[src/rtl/mem_ctrl.sv]
// Load/store front end for the word-wide data memory; sub-word stores are read-modify-write.
// Optional alignment checking is enabled by defining MEM_CTRL_ALIGN_CHECK_EN.
`ifndef WRITE_ENABLE
`define WRITE_ENABLE 1'b1
`endif

module mem_ctrl #(
  parameter int unsigned ADDR_W = 12,
  parameter int unsigned DATA_W = 32
) (
  input  logic              clk,
  input  logic              rst,
  input  logic              req_valid_i,
  output logic              req_ready_o,
  input  logic              req_we_i,
  input  logic [1:0]        req_size_i,
  input  logic [ADDR_W+1:0] req_addr_i,
  input  logic [DATA_W-1:0] req_wdata_i,
  output logic              resp_valid_o,
  input  logic              resp_ready_i,
  output logic [DATA_W-1:0] resp_rdata_o,
  output logic              resp_err_o,
  output logic              mem_rw_o,
  output logic [ADDR_W-1:0] mem_addr_o,
  output logic [DATA_W-1:0] mem_wdata_o,
  input  logic [DATA_W-1:0] mem_rdata_i
);

  typedef enum logic [1:0] {S_IDLE, S_RD, S_WR, S_RESP} state_e;

  state_e              state_q, state_d;
  logic                we_q, we_d;
  logic [1:0]          size_q, size_d;
  logic [ADDR_W+1:0]   addr_q, addr_d;
  logic [DATA_W-1:0]   wdata_q, wdata_d;
  logic [DATA_W-1:0]   rdata_q, rdata_d;
  logic [DATA_W-1:0]   resp_rdata_q, resp_rdata_d;
  logic                resp_err_q, resp_err_d;
  logic                misaligned;
  logic [DATA_W-1:0]   lane_data;
  logic [DATA_W-1:0]   merged;

`ifdef MEM_CTRL_ALIGN_CHECK_EN
  assign misaligned = ((req_size_i == 2'b01) && req_addr_i[0]) ||
                      (req_size_i[1] && (req_addr_i[1:0] != 2'b00));
`else
  assign misaligned = 1'b0;
`endif

  // Lane select uses only the address bits meaningful for the access size.
  always_comb begin
    lane_data = '0;
    case (size_q)
      2'b00:   lane_data[7:0]  = mem_rdata_i[{addr_q[1:0], 3'b000} +: 8];
      2'b01:   lane_data[15:0] = mem_rdata_i[{addr_q[1], 4'b0000} +: 16];
      default: lane_data       = mem_rdata_i;
    endcase
  end

  always_comb begin
    merged = rdata_q;
    case (size_q)
      2'b00:   merged[{addr_q[1:0], 3'b000} +: 8] = wdata_q[7:0];
      2'b01:   merged[{addr_q[1], 4'b0000} +: 16] = wdata_q[15:0];
      default: merged = wdata_q;
    endcase
  end

  always_comb begin
    state_d      = state_q;
    we_d         = we_q;
    size_d       = size_q;
    addr_d       = addr_q;
    wdata_d      = wdata_q;
    rdata_d      = rdata_q;
    resp_rdata_d = resp_rdata_q;
    resp_err_d   = resp_err_q;
    req_ready_o  = 1'b0;
    case (state_q)
      S_IDLE: begin
        req_ready_o = 1'b1;
        if (req_valid_i) begin
          we_d         = req_we_i;
          size_d       = req_size_i;
          addr_d       = req_addr_i;
          wdata_d      = req_wdata_i;
          resp_rdata_d = '0;
          resp_err_d   = misaligned;
          if (misaligned)                     state_d = S_RESP;
          else if (!req_we_i || !req_size_i[1]) state_d = S_RD;
          else                                state_d = S_WR;
        end
      end
      S_RD: begin
        rdata_d = mem_rdata_i;
        if (we_q) begin
          state_d = S_WR;
        end else begin
          resp_rdata_d = lane_data;
          state_d      = S_RESP;
        end
      end
      S_WR:    state_d = S_RESP;
      S_RESP:  if (resp_ready_i) state_d = S_IDLE;
      default: state_d = S_IDLE;
    endcase
  end

  always_ff @(posedge clk or negedge rst) begin
    if (!rst) begin
      state_q      <= S_IDLE;
      we_q         <= 1'b0;
      size_q       <= '0;
      addr_q       <= '0;
      wdata_q      <= '0;
      rdata_q      <= '0;
      resp_rdata_q <= '0;
      resp_err_q   <= 1'b0;
    end else begin
      state_q      <= state_d;
      we_q         <= we_d;
      size_q       <= size_d;
      addr_q       <= addr_d;
      wdata_q      <= wdata_d;
      rdata_q      <= rdata_d;
      resp_rdata_q <= resp_rdata_d;
      resp_err_q   <= resp_err_d;
    end
  end

  // Write enable decodes straight from state so an async reset drops it at once.
  assign mem_rw_o     = (state_q == S_WR) ? `WRITE_ENABLE : ~(`WRITE_ENABLE);
  assign mem_addr_o   = addr_q[ADDR_W+1:2];
  assign mem_wdata_o  = merged;
  assign resp_valid_o = (state_q == S_RESP);
  assign resp_rdata_o = resp_rdata_q;
  assign resp_err_o   = resp_err_q;

endmodule

[config.mk]
export PLATFORM = ihp-sg13g2
export DESIGN_NAME = mem_ctrl
export DESIGN_NICKNAME = d
export VERILOG_FILES = /design/src/rtl/mem_ctrl.sv
export SDC_FILE = /design/constraint.sdc
export NUM_CORES = 1
export LEC_CHECK = 0
export ABC_AREA = 1
export BUFFER_PORTS_ARGS = -buffer_cell sg13g2_buf_2
export CAP_MARGIN = 20
export CORE_MARGIN = 24
export CORE_UTILIZATION = 58
export CTS_CLUSTER_SIZE = 6
export DETAILED_ROUTE_END_ITERATION = 16
export PLACE_DENSITY = 0.94
export SYNTH_ARGS = -nofsm -noshare
export SYNTH_HDL_FRONTEND = slang
export SYNTH_SLANG_ARGS = --single-unit
[constraint.sdc]
create_clock -name clk -period 2.6 [get_ports clk]
set_clock_uncertainty 0.05 [all_clocks]
set_input_delay 0.52 -clock clk [delete_from_list [all_inputs] [get_ports clk]]
set_output_delay 0.52 -clock clk [all_outputs]
set_load 0.1 [all_outputs]
* After elaboration in Yosys (flattened, before gate mapping)
Index checks and enable logic that the tools add are counted.
** Storage, ports and cells
- Register bits after elaboration :: 115
- Bits of input ports :: 85
- Output and inout bits :: 80
- Logic and storage cells :: 48
** Operators by class
- Add/sub/neg operators :: 2
- Equality and inequality tests :: 7
- Shift-type cells :: 6
- Mux-type cells :: 16
- Reductions and logical operators :: 10
** Operators by type and width (count)
- $pmux W32 S2 :: 2
- $bwmux W32 :: 2
- $mux W32 :: 2
- $pmux W8 S2 :: 2
- $shift A16 B7 Y32 const A :: 1
- $shift A8 B7 Y32 const A :: 1
- $shiftx A16 B7 Y32 :: 1
- $shiftx A32 B6 Y16 :: 1
- $shiftx A32 B6 Y8 :: 1
- $shiftx A8 B7 Y32 :: 1
- $mux W16 :: 1
- $neg A5 Y7 :: 2
- $pmux W2 S4 :: 1
- $mux W2 :: 3
- $eq A2 B1 Y1 const B :: 2
- $eq A2 B2 Y1 const B :: 2
- $logic_not A2 Y1 :: 2
- $ne A2 B2 Y1 const B :: 2
- $reduce_and A2 Y1 :: 2
- $mux W1 :: 3
- $reduce_and A3 Y1 :: 1
- $logic_not A1 Y1 :: 2
- $ne A2 B1 Y1 const B :: 1
- $reduce_bool A2 Y1 :: 1
- other kinds (2) :: 2

* Depth between registers and ports, before layout
Gate-level depths: netlist of the first run.
- Word-level depth :: 5
- Mapped depth :: 10
- Gate-level depth less buffers :: 8

* Worst setup path before layout of the first run
OpenSTA, ideal clock, no wires.
- Path type :: register to output
- From :: register size_q[1]
- To :: output mem_wdata_o[10]
- Arrival :: 1.376 ns
- Required time :: 2.030 ns
- Setup slack :: 0.654 ns
- Cell stages (with the launch flop) :: 7
- Buffers on the path :: 1
- Cell sequence :: dfrbpq_1 -> nor2_2 -> buf_4 -> inv_1 -> o21ai_1 -> inv_2 -> o21ai_1
** On the way
- Longest elaborated chain between the ends :: 2
- Elaborated cells between the ends (all ways) :: 3
- Classes of those cells :: eq/ne (1); mux (1); reduce/logical (1)
** Ends and longest elaborated chain
- from (decl) :: RTL line 33 : logic [1:0] size_q, size_d;
- from (signal assigned) :: RTL line 122 : size_q <= size_d;
- $eq A2 B1 Y1 / $logic_not A2 Y1 (equally long branches) :: RTL line 62 : case (size_q)
- $pmux W32 S2 (*) :: RTL line 62
- to (decl) :: RTL line 25 : output logic [DATA_W-1:0] mem_wdata_o,
Every way passes the cells marked *; elsewhere a longest branch is shown, timed or not.

* Worst setup path in the final report of the first run
- From :: register addr_q[1]
- To :: output mem_wdata_o[20]
** On the way
- Longest elaborated chain between the ends :: 4
- Elaborated cells between the ends (all ways) :: 9
- Classes of those cells :: add/sub (2); shift (4); mux (3)
** Ends and longest elaborated chain
- from (decl) :: RTL line 34 : logic [ADDR_W+1:0] addr_q, addr_d;
- from (signal assigned) :: RTL line 123 : addr_q <= addr_d;
- $neg A5 Y7, on equally long branches :: RTL line 64, 63
- $shiftx A16 B7 Y32, or another cell as far along :: RTL line 64 : 2'b01: merged[{addr_q[1], 4'b0000} +: 16] = wdata_q[15:0];
- $bwmux W32, on equally long branches :: RTL line 64, 63
- $pmux W32 S2 (*) :: RTL line 62
Marked as above.

==> impl_metrics.tcl, run 1 <==
set metrics [dict create \
    drv_cap 0 \
    grt_pass1_vias 5539 \
    synth_area_sq_mm 0.0108 \
    synth_compound_gate_area_share_pct 11.3 \
    clkLatencyLatePin_ns 0.42 \
    yosysTopAreaCell "dfrbpq_1" \
    violations "fanout limit" \
    first_pass_iters 5 \
    cp_cell_sequence "buf_1 -> buf_1 -> buf_1 -> a21oi_2 -> nand2_1 -> nand3_1 -> buf_2" \
    crit_arrival_ns 1.79 \
    io_pins 165 \
    netlist_instances 666 \
    path_class "flip-flop to primary output" \
    synth_mux_area_share_pct 9.87 \
    vias 5608 \
    tightestPinTransition_ns 0.404 \
    syn_nets 751 \
    place_ws_ns 0.695 \
    rsz0062_at_grt "no" \
    syn_avg_cell_area_sq_um 16.3 \
    synth_comb_area_leader "simple AND/OR/NAND/NOR gates" \
    hold_path_end "addr_q[0]" \
    yosys-top-cells-area "dfrbpq_1 (52%), mux2_1 (9.9%), nand2_1 (9.4%)" \
    holdPathStages 3 \
    hold_ws_ns 0.235 \
    gp_congestion 0.567 \
    clk_pin_slew_ns 0.03 \
    cts_tree "done" \
    layout.nets 978 \
    initial_utilization_pct 60.2 \
    hold_path_class "input port to flip-flop" \
    wl_per_cell_microns 29.2 \
    synthToLayoutAreaGrowth_pct 21.0 \
    critPathBufInv 4 \
    drive_gt1_share_pct 25.6 \
    drv_fanout 1 \
    critPathCaptureType "primary output" \
    cts_resized 0 \
    min_period_over_period_pct 90.9 \
    port_buffers 163 \
    antenna_found_initial 0 \
    hp-start "req_addr_i[0]" \
    dp.cells 842 \
    root_buffer "buf_4" \
    die_h_microns 185 \
    ys.flop_type "dfrbpq_1" \
    synth_top_cells_by_count "nand2_1 (140), dfrbpq_1 (115), inv_1 (62)" \
    hold_viol 0 \
    rrSetupSlack_ns 1.05 \
    setup_viol 0 \
    ys_warn_count 1 \
    instances_no_fill 904 \
    hpwlAfterDp_mm 21.2 \
    critPathTopFamily "buffers and inverters" \
    r2r-start "state_q[1]" \
    h-tree-depth 5 \
    synth_most_common_cell "nand2_1" \
    maxSlewViolCount 0 \
    drc 0 \
    cpMostUsedCell "buf_1" \
    synthXorXnorAreaFrac_pct 0 \
    grt_max_degree 17 \
    finalWorstSetupSlack_ns 0.236 \
    max_freq_ghz 0.423 \
    fin_setup_tns_ns 0 \
    cts_hold_buf 0 \
    cts_setup_buffers 0 \
    clkSinkCount 115 \
    clockBufferDepth 3 \
    fp.dieArea_sq_mm 0.0341 \
    rows 35 \
    diodes 0 \
    taps 0 \
    reg2reg_to "rdata_q[0]" \
    wirelength_mm 26.4 \
    synth_top_area_share_pct 51.9 \
    track_usage_pct 10.3 \
    cts_buffers 49 \
    cp_max_fo 8 \
    critical_path.max_stage_delay_ns 0.23 \
    yosys.cell_types.count 23 \
    postSynthRegisterBits 115 \
    vias_per_cell 6.20 \
    fp.dieW_microns 185 \
    grt_pass1_wl_mm 39.3 \
    slew_headroom_pct 83.9 \
    drt_iter0_drc 452 \
    slowest_stage "buf_1" \
    worstPathRequired_ns 2.03 \
    worstSetupStartpointType "flip-flop" \
    seq_area_frac_synth_pct 51.9 \
    core-area_sq_mm 0.0180 \
    synth-simple-area-share_pct 17.4 \
    reg2reg_depth 7 \
    min_period_ns 2.36 \
    status "finished with violations" \
    drtAntennaViolNets 0 \
    overflow 0 \
]
==> layer usage <==
metal | GRT usage, % | routed length (microns) | vias to the layer above
Metal4 | 0.331 | 1690 | 0
Metal5 | 0 | 0 | -
Metal2 | 26.2 | 13400 | 2580
Metal3 | 15.9 | 11400 | 271
Metal1 | - | - | 2757
==> layout make-up <==
type	instances	area, sq um
inverters	67	385
repair buffers	232	1990
clock buffers	49	856
flip-flops and latches	115	5630
multi-input cells	427	4190
tie cells	1	7.26
clock inverters	13	70.8
fillers	781	4910
==> cell usage in the layout, fill, tap and decap left out, types with 12 or more instances in the layout <==
master,Yosys,layout
nand3_1,60,60
buf_2,15,167
nor2_1,15,15
buf_4,12,33
buf_1,22,65
nand2_1,140,140
o21ai_1,58,58
a22oi_1,12,12
buf_8,7,16
mux2_1,59,59
a21oi_1,61,61
inv_1,62,75
dfrbpq_1,115,115
==> worst min-delay path, cell delays in order <==
cell     delay [ns]
buf_2          0.06
nor2_1         0.06
a21oi_1        0.03
==> registers in the layout, indices dropped and copies added (netlist names) <==
name	count
rdata_q	32
resp_rdata_o	32
wdata_q	32
addr_q	14
size_q	2
state_q	2
we_q	1
==> kinds of logic (layout without fill, tap and decap cells) <==
kind of cell | count (synthesis) | in the layout
compound gates | 132 | 132
mux | 59 | 59
simple gates | 236 | 236
other cells | 1 | 1
flops | 115 | 115
buf+inv | 123 | 361
==> how the worst max path moves through the flow <==
stage | start | to | slack (ns) | cells after the start
CTS | addr_q[1] | mem_wdata_o[20] | 0.25 | 7
global placement | addr_q[1] | mem_wdata_o[21] | 0.73 | 7
global route | addr_q[1] | mem_wdata_o[20] | 0.07 | 7
detailed placement | addr_q[1] | mem_wdata_o[20] | 0.69 | 7
floorplan | size_q[1] | mem_wdata_o[10] | 0.65 | 6
finish | addr_q[1] | mem_wdata_o[20] | 0.24 | 7
==> per-stage QoR <==
step | instance area, sq um | utilization (%)
floorplan | 10800 | -
global placement | 12200 | 67.6
detailed placement | 12200 | 67.6
CTS | 13100 | 72.8
global route | 13100 | 72.8
finish | 13100 | 72.8
Power of run 1 is left out: the tool's default activity adds up to more than one toggle a clock period on the data nets, which glitch-free logic cannot reach.
==> inputs of run 2 (changes only) <==
Settings changed: CORE_UTILIZATION 58 to 49, GPL_TIMING_DRIVEN set to 0, PLACE_DENSITY 0.94 to 0.85.
Clock period 2.6 ns to 1.9 ns, I/O delays scaled along.
==> run 2 against run 1 <==
Against the previous run: utilization up 0.071 points; the run ends with fanout limit, setup timing unresolved; critical path type unchanged; critical path depth grew 1; wire length up 38%; via count rose by 21%; non-clock buffer count rose by 83; final cell count rose by 9.2%; critical endpoint is now mem_wdata_o[8]; final area increased by 18%.
==> impl_metrics.tcl, run 2 (same netlist as run 1, synthesis figures left out) <==
set metrics [dict create \
    fin_setup_tns_ns -0.256 \
    overflow 0 \
    layout_commonest_cell "buf_2" \
    max_freq_ghz 0.512 \
    fp.dieW_microns 197 \
    critPathCaptureType "primary output" \
    antenna_found_initial 0 \
    clkSinkCount 115 \
    status "finished with violations" \
    layout_common_cells "buf_2 (148), nand2_1 (129), dfrbpq_1 (111)" \
    min_period_ns 1.95 \
    h-tree-depth 5 \
    port_buffers 163 \
    design_area_sq_mm 0.0155 \
    slew_headroom_pct 88.4 \
    clk_pin_slew_ns 0.03 \
    drv_fanout 1 \
    setup_viol 8 \
    place_ws_ns -0.203 \
    metal2_usage_pct 27.7 \
    synthToLayoutAreaGrowth_pct 43.1 \
    root_buffer "buf_8" \
    use_metal4_pct 1.25 \
    wl_per_cell_microns 37.0 \
    hold_viol 0 \
    clockBufferDepth 3 \
    drtAntennaViolNets 0 \
    rsz0062_at_grt "yes" \
    grt_max_degree 17 \
    grt_pass1_vias 6158 \
    min_period_over_period_pct 103 \
    cp_cell_sequence "buf_16 -> buf_16 -> buf_16 -> o21ai_1 -> inv_2 -> buf_1 -> o21ai_1 -> buf_8" \
    power_mw 19.0 \
    hold_ws_ns 0.149 \
    rrSetupSlack_ns 0.33 \
    core-area_sq_mm 0.0213 \
    place_area_sq_mm 0.0128 \
    final_util_pct 72.9 \
    grt_use_metal3_pct 16.6 \
    cts_tree "done" \
    cpMostUsedCell "buf_16" \
    worstSetupStartpointType "flip-flop" \
    violations "fanout limit, setup timing" \
    dp.cells 888 \
    fp.dieArea_sq_mm 0.0387 \
    wirelength_mm 36.5 \
    drive_gt1_share_pct 30.5 \
    cp_max_fo 8 \
    ir_drop_mv 23.4 \
    vias 6789 \
    tightestPinTransition_ns 0.290 \
    clkLatencyLatePin_ns 0.37 \
    instances_no_fill 987 \
    finalWorstSetupSlack_ns -0.0550 \
    worstPathRequired_ns 1.47 \
    critPathTopFamily "buffers and inverters" \
    layout.nets 1061 \
    first_pass_iters 5 \
    die_h_microns 197 \
    slowest_stage "dfrbpq_2" \
    hpwlAfterDp_mm 24.4 \
    power_density_mw_per_mm2 1230 \
    track_usage_pct 11.1 \
    hold_path_class "input port to flip-flop" \
    power.static_leakage_nw 534 \
    crit_arrival_ns 1.52 \
    critical_path.max_stage_delay_ns 0.21 \
    cts_hold_buf 0 \
    rows 38 \
    maxSlewViolCount 0 \
    grt_pass1_wl_mm 47.1 \
    drv_cap 0 \
    initial_utilization_pct 50.9 \
    path_class "flip-flop to primary output" \
    critPathBufInv 6 \
    io_pins 165 \
    taps 0 \
    drc 0 \
    busiest_layer "Metal2" \
    diodes 0 \
    drt_iter0_drc 804 \
    gp_congestion 0.539 \
    cts_buffers 49 \
    vias_per_cell 6.88 \
]
==> run 2: worst register-to-register path, stage by stage (launching register included) <==
cell and delay, ns:
dfrbpq_1 0.18, buf_8 0.08, nor2_2 0.04, nand2_1 0.06, buf_4 0.12, buf_1 0.25
buf_4 0.19, buf_1 0.24, mux2_1 0.23
==> run 2: final cells by class <==
type / count / area [sq um]
Buffer: 54 / 728
Clock buffer: 49 / 1500
Clock inverter: 13 / 70.8
Fill cell: 836 / 5780
Inverter: 67 / 405
Multi-Input combinational cell: 427 / 4230
Sequential cell: 115 / 5640
Tie cell: 1 / 7.26
Timing Repair Buffer: 261 / 2940
==> run 2: power breakdown <==
part	switching, mW	internal (mW)
Sequential	0.590	4.95
Combinational	6.57	3.36
Clock	1.03	2.51
==> run 2: path summary, 6_finish.rpt <==
kind	start	cells after the start	endpoint
max	addr_q[0]	8	mem_wdata_o[8]
min	req_wdata_i[15]	3	wdata_q[15]
max reg2reg	state_q[0]	8	wdata_q[7]
min reg2reg	resp_rdata_o[28]	2	resp_rdata_o[28]
max in group asynchronous	rst	5	rdata_q[6]
min in group asynchronous	rst	2	wdata_q[21]
==> run 2: routing by layer <==
layer	wire length [microns]	up-vias
Metal5	298	-
Metal4	5180	48
Metal3	14500	652
Metal2	16500	3150
Metal1	-	2939
==> run 2: timing repair <==
item                                    in CTS  in global routing
endpoints found under the setup margin      32                 32
setup buffers                                5                 35
gates resized for setup                     93                 52
pin swaps                                    6                 18
Power figures use the tool's default switching activity.
==> inputs of run 3 (changes only) <==
Settings changed: ABC_AREA 1 to 0, CORE_UTILIZATION 49 to 48.
==> run 3 against run 2 <==
Against the previous run: the run ends with fanout limit unresolved; global-route usage is 0.93 points lower; highest routed layer unchanged; critical path depth is 1 lower; register-to-register slack worse by 0.18 ns; final cell count is 20% lower; final area is 7.0% lower; wire length is 18% lower; die area is 1.9% lower; total power is 6.3% lower; synthesized cell count is 23% lower; sequential power is 2% lower.
==> impl_metrics.tcl, run 3 <==
set metrics [dict create \
    status "finished with violations" \
    violations "fanout limit" \
    ys_warn_count 1 \
    drt_iter0_drc 423 \
    dp.cells 725 \
    yosys.cell_types.count 27 \
    hold_path_end "wdata_q[22]" \
    grt_pass1_wl_mm 42.4 \
    instances_no_fill 792 \
    cts_buffers 49 \
    setup_viol 0 \
    initial_utilization_pct 49.1 \
    fin_setup_tns_ns 0 \
    drv_cap 0 \
    min_period_ns 1.90 \
    io_pins 165 \
    crit_arrival_ns 1.47 \
    min_period_over_period_pct 100 \
    p_comb_share_pct 49.7 \
    synth_most_common_cell "mux2_1" \
    p_switching_mw 7.23 \
    cts_hold_buf 0 \
    power_density_mw_per_mm2 1230 \
    hpwlAfterDp_mm 23.2 \
    path_class "flip-flop to primary output" \
    syn_nets 600 \
    place_ws_ns -0.0508 \
    slew_headroom_pct 83.8 \
    worstPathRequired_ns 1.47 \
    layout.nets 866 \
    tightestPinTransition_ns 0.405 \
    hold_path_class "input port to flip-flop" \
    cts_tree "done" \
    p_sw_share_pct 40.6 \
    wirelength_mm 29.8 \
    place_area_sq_mm 0.0122 \
    die_h_microns 195 \
    hold_viol 0 \
    p_int_mw 10.6 \
    drtAntennaViolNets 0 \
    clkSinkCount 115 \
    layout_commonest_cell "buf_2" \
    reg2reg_to "addr_q[8]" \
    power.static_leakage_nw 573 \
    core-area_sq_mm 0.0211 \
    synthToLayoutAreaGrowth_pct 39.3 \
    synth_area_sq_mm 0.0104 \
    wl_per_cell_microns 37.6 \
    port_buffers 163 \
    holdPathStages 2 \
    netlist_instances 515 \
    rrSetupSlack_ns 0.15 \
    clockBufferDepth 3 \
    rows 38 \
    synth_top_cells_by_count "mux2_1 (120), dfrbpq_1 (115), o21ai_1 (51)" \
    grt_pass1_vias 5336 \
    drv_fanout 1 \
    cp_max_fo 8 \
    gp_congestion 0.570 \
    yosysTopAreaCell "dfrbpq_1" \
    drive_gt1_share_pct 33.5 \
    grt_max_degree 17 \
    hp-start "req_wdata_i[22]" \
    seq_area_frac_synth_pct 54.3 \
    syn_avg_cell_area_sq_um 20.1 \
    final_util_pct 68.5 \
    fp.dieArea_sq_mm 0.0380 \
    ir_drop_mv 33.1 \
    r2r-start "state_q[1]" \
    rsz0062_at_grt "yes" \
    max_freq_ghz 0.526 \
    vias 5298 \
    root_buffer "buf_8" \
    drc 0 \
    layout_common_cells "buf_2 (151), mux2_1 (119), dfrbpq_1 (114)" \
    antenna_found_initial 0 \
    fp.dieW_microns 195 \
    diodes 0 \
    clk_pin_slew_ns 0.02 \
    design_area_sq_mm 0.0144 \
    overflow 0 \
    first_pass_iters 4 \
    worstSetupStartpointType "flip-flop" \
    finalWorstSetupSlack_ns 0.000570 \
    clkLatencyLatePin_ns 0.36 \
    vias_per_cell 6.69 \
    taps 0 \
    pwr-share-clk_pct 19.7 \
    maxSlewViolCount 0 \
    synth_top_area_share_pct 54.3 \
    ys.flop_type "dfrbpq_1" \
    reg2reg_depth 9 \
    critPathCaptureType "primary output" \
    postSynthRegisterBits 115 \
    yosys-top-cells-area "dfrbpq_1 (54%), mux2_1 (21%), o21ai_1 (4.5%)" \
    h-tree-depth 5 \
    pwr-share-seq_pct 30.6 \
    track_usage_pct 10.1 \
]
[run 3: cell types whose count changed in the layout (fill, tap and decap cells not counted), moves of 12 or more]
cell and change:
a21oi_1 -51, and2_1 +12, nand2_1 -95, nand3_1 -43, inv_1 -32, mux2_1 +60, a22oi_1 +20, buf_1 -31
nor2_1 -13
[run 3: metal layers]
| metal | track usage (%) | up-vias | wire, microns | share of wire [%] |
|---|---|---|---|---|
| Metal1 | - | 2457 | - | - |
| Metal2 | 25.0 | 2555 | 14400 | 48 |
| Metal3 | 16.2 | 282 | 13300 | 45 |
| Metal4 | 0.254 | 4 | 2050 | 6.9 |
| Metal5 | 0 | - | 38 | 0.13 |
[run 3: cell type report]
cell class | instances | area (sq um)
Sequential cell | 115 | 5640
Inverter | 27 | 147
Multi-Input combinational cell | 318 | 4070
Buffer | 51 | 579
Clock buffer | 49 | 1500
Fill cell | 875 | 6660
Tie cell | 1 | 7.26
Clock inverter | 13 | 70.8
Timing Repair Buffer | 218 | 2430
[run 3: logic make-up after synthesis]
family                 after synthesis  synth area share (%)
muxes                              120                  21.0
DFF                                115                  54.3
AOI/OAI and AO/OA                  106                  10.4
and+or+nand+nor                     92                  7.65
buffers and inverters               81                  6.56
other                                1                0.0700
[run 3: critical path, stage by stage, from the launching register on]
cell,delay (ns)
dfrbpq_1,0.18
buf_8,0.08
nand2b_2,0.13
nand2_1,0.10
buf_4,0.16
mux2_1,0.19
mux2_1,0.12
buf_4,0.14
[run 3: through the flow]
step / total power, mW / hold WS (ns)
finish: 17.8 / 0.160
global route: 18.4 / 0.133
CTS: 17.4 / 0.138
detailed placement: 13.1 / 0.227
global placement: 12.8 / 0.224
floorplan: 11.3 / 0.213
[run 3: what timing repair did]
| item | 4_1_cts | 5_1_grt |
|---|---|---|
| pin swaps | 2 | 2 |
| gates resized for setup | 71 | 24 |
| setup buffers | 1 | 7 |
| endpoints found under the setup margin | 32 | 32 |
[run 3: worst max-delay path by stage]
stage / startpoint / endpoint / slack (ns) / depth (start not counted)
finish: size_q[0] / mem_wdata_o[20] / 0.0006 / 7
detailed placement: addr_q[1] / mem_wdata_o[28] / -0.05 / 9
global placement: rst / wdata_q[26] / -0.15 / 1
CTS: addr_q[1] / mem_wdata_o[26] / 0.003 / 8
global route: size_q[0] / mem_wdata_o[20] / -0.06 / 7
floorplan: size_q[1] / mem_wdata_o[24] / 0.11 / 5
[run 3: power groups by stage]
| stage | sequential (mW) | combinational [mW] | clock [mW] |
|---|---|---|---|
| floorplan | 6.19 | 5.07 | 0 |
| CTS | 5.44 | 8.44 | 3.51 |
| finish | 5.45 | 8.86 | 3.51 |
| global route | 5.55 | 9.21 | 3.66 |
| global placement | 5.40 | 7.42 | 0 |
| detailed placement | 5.44 | 7.70 | 0 |
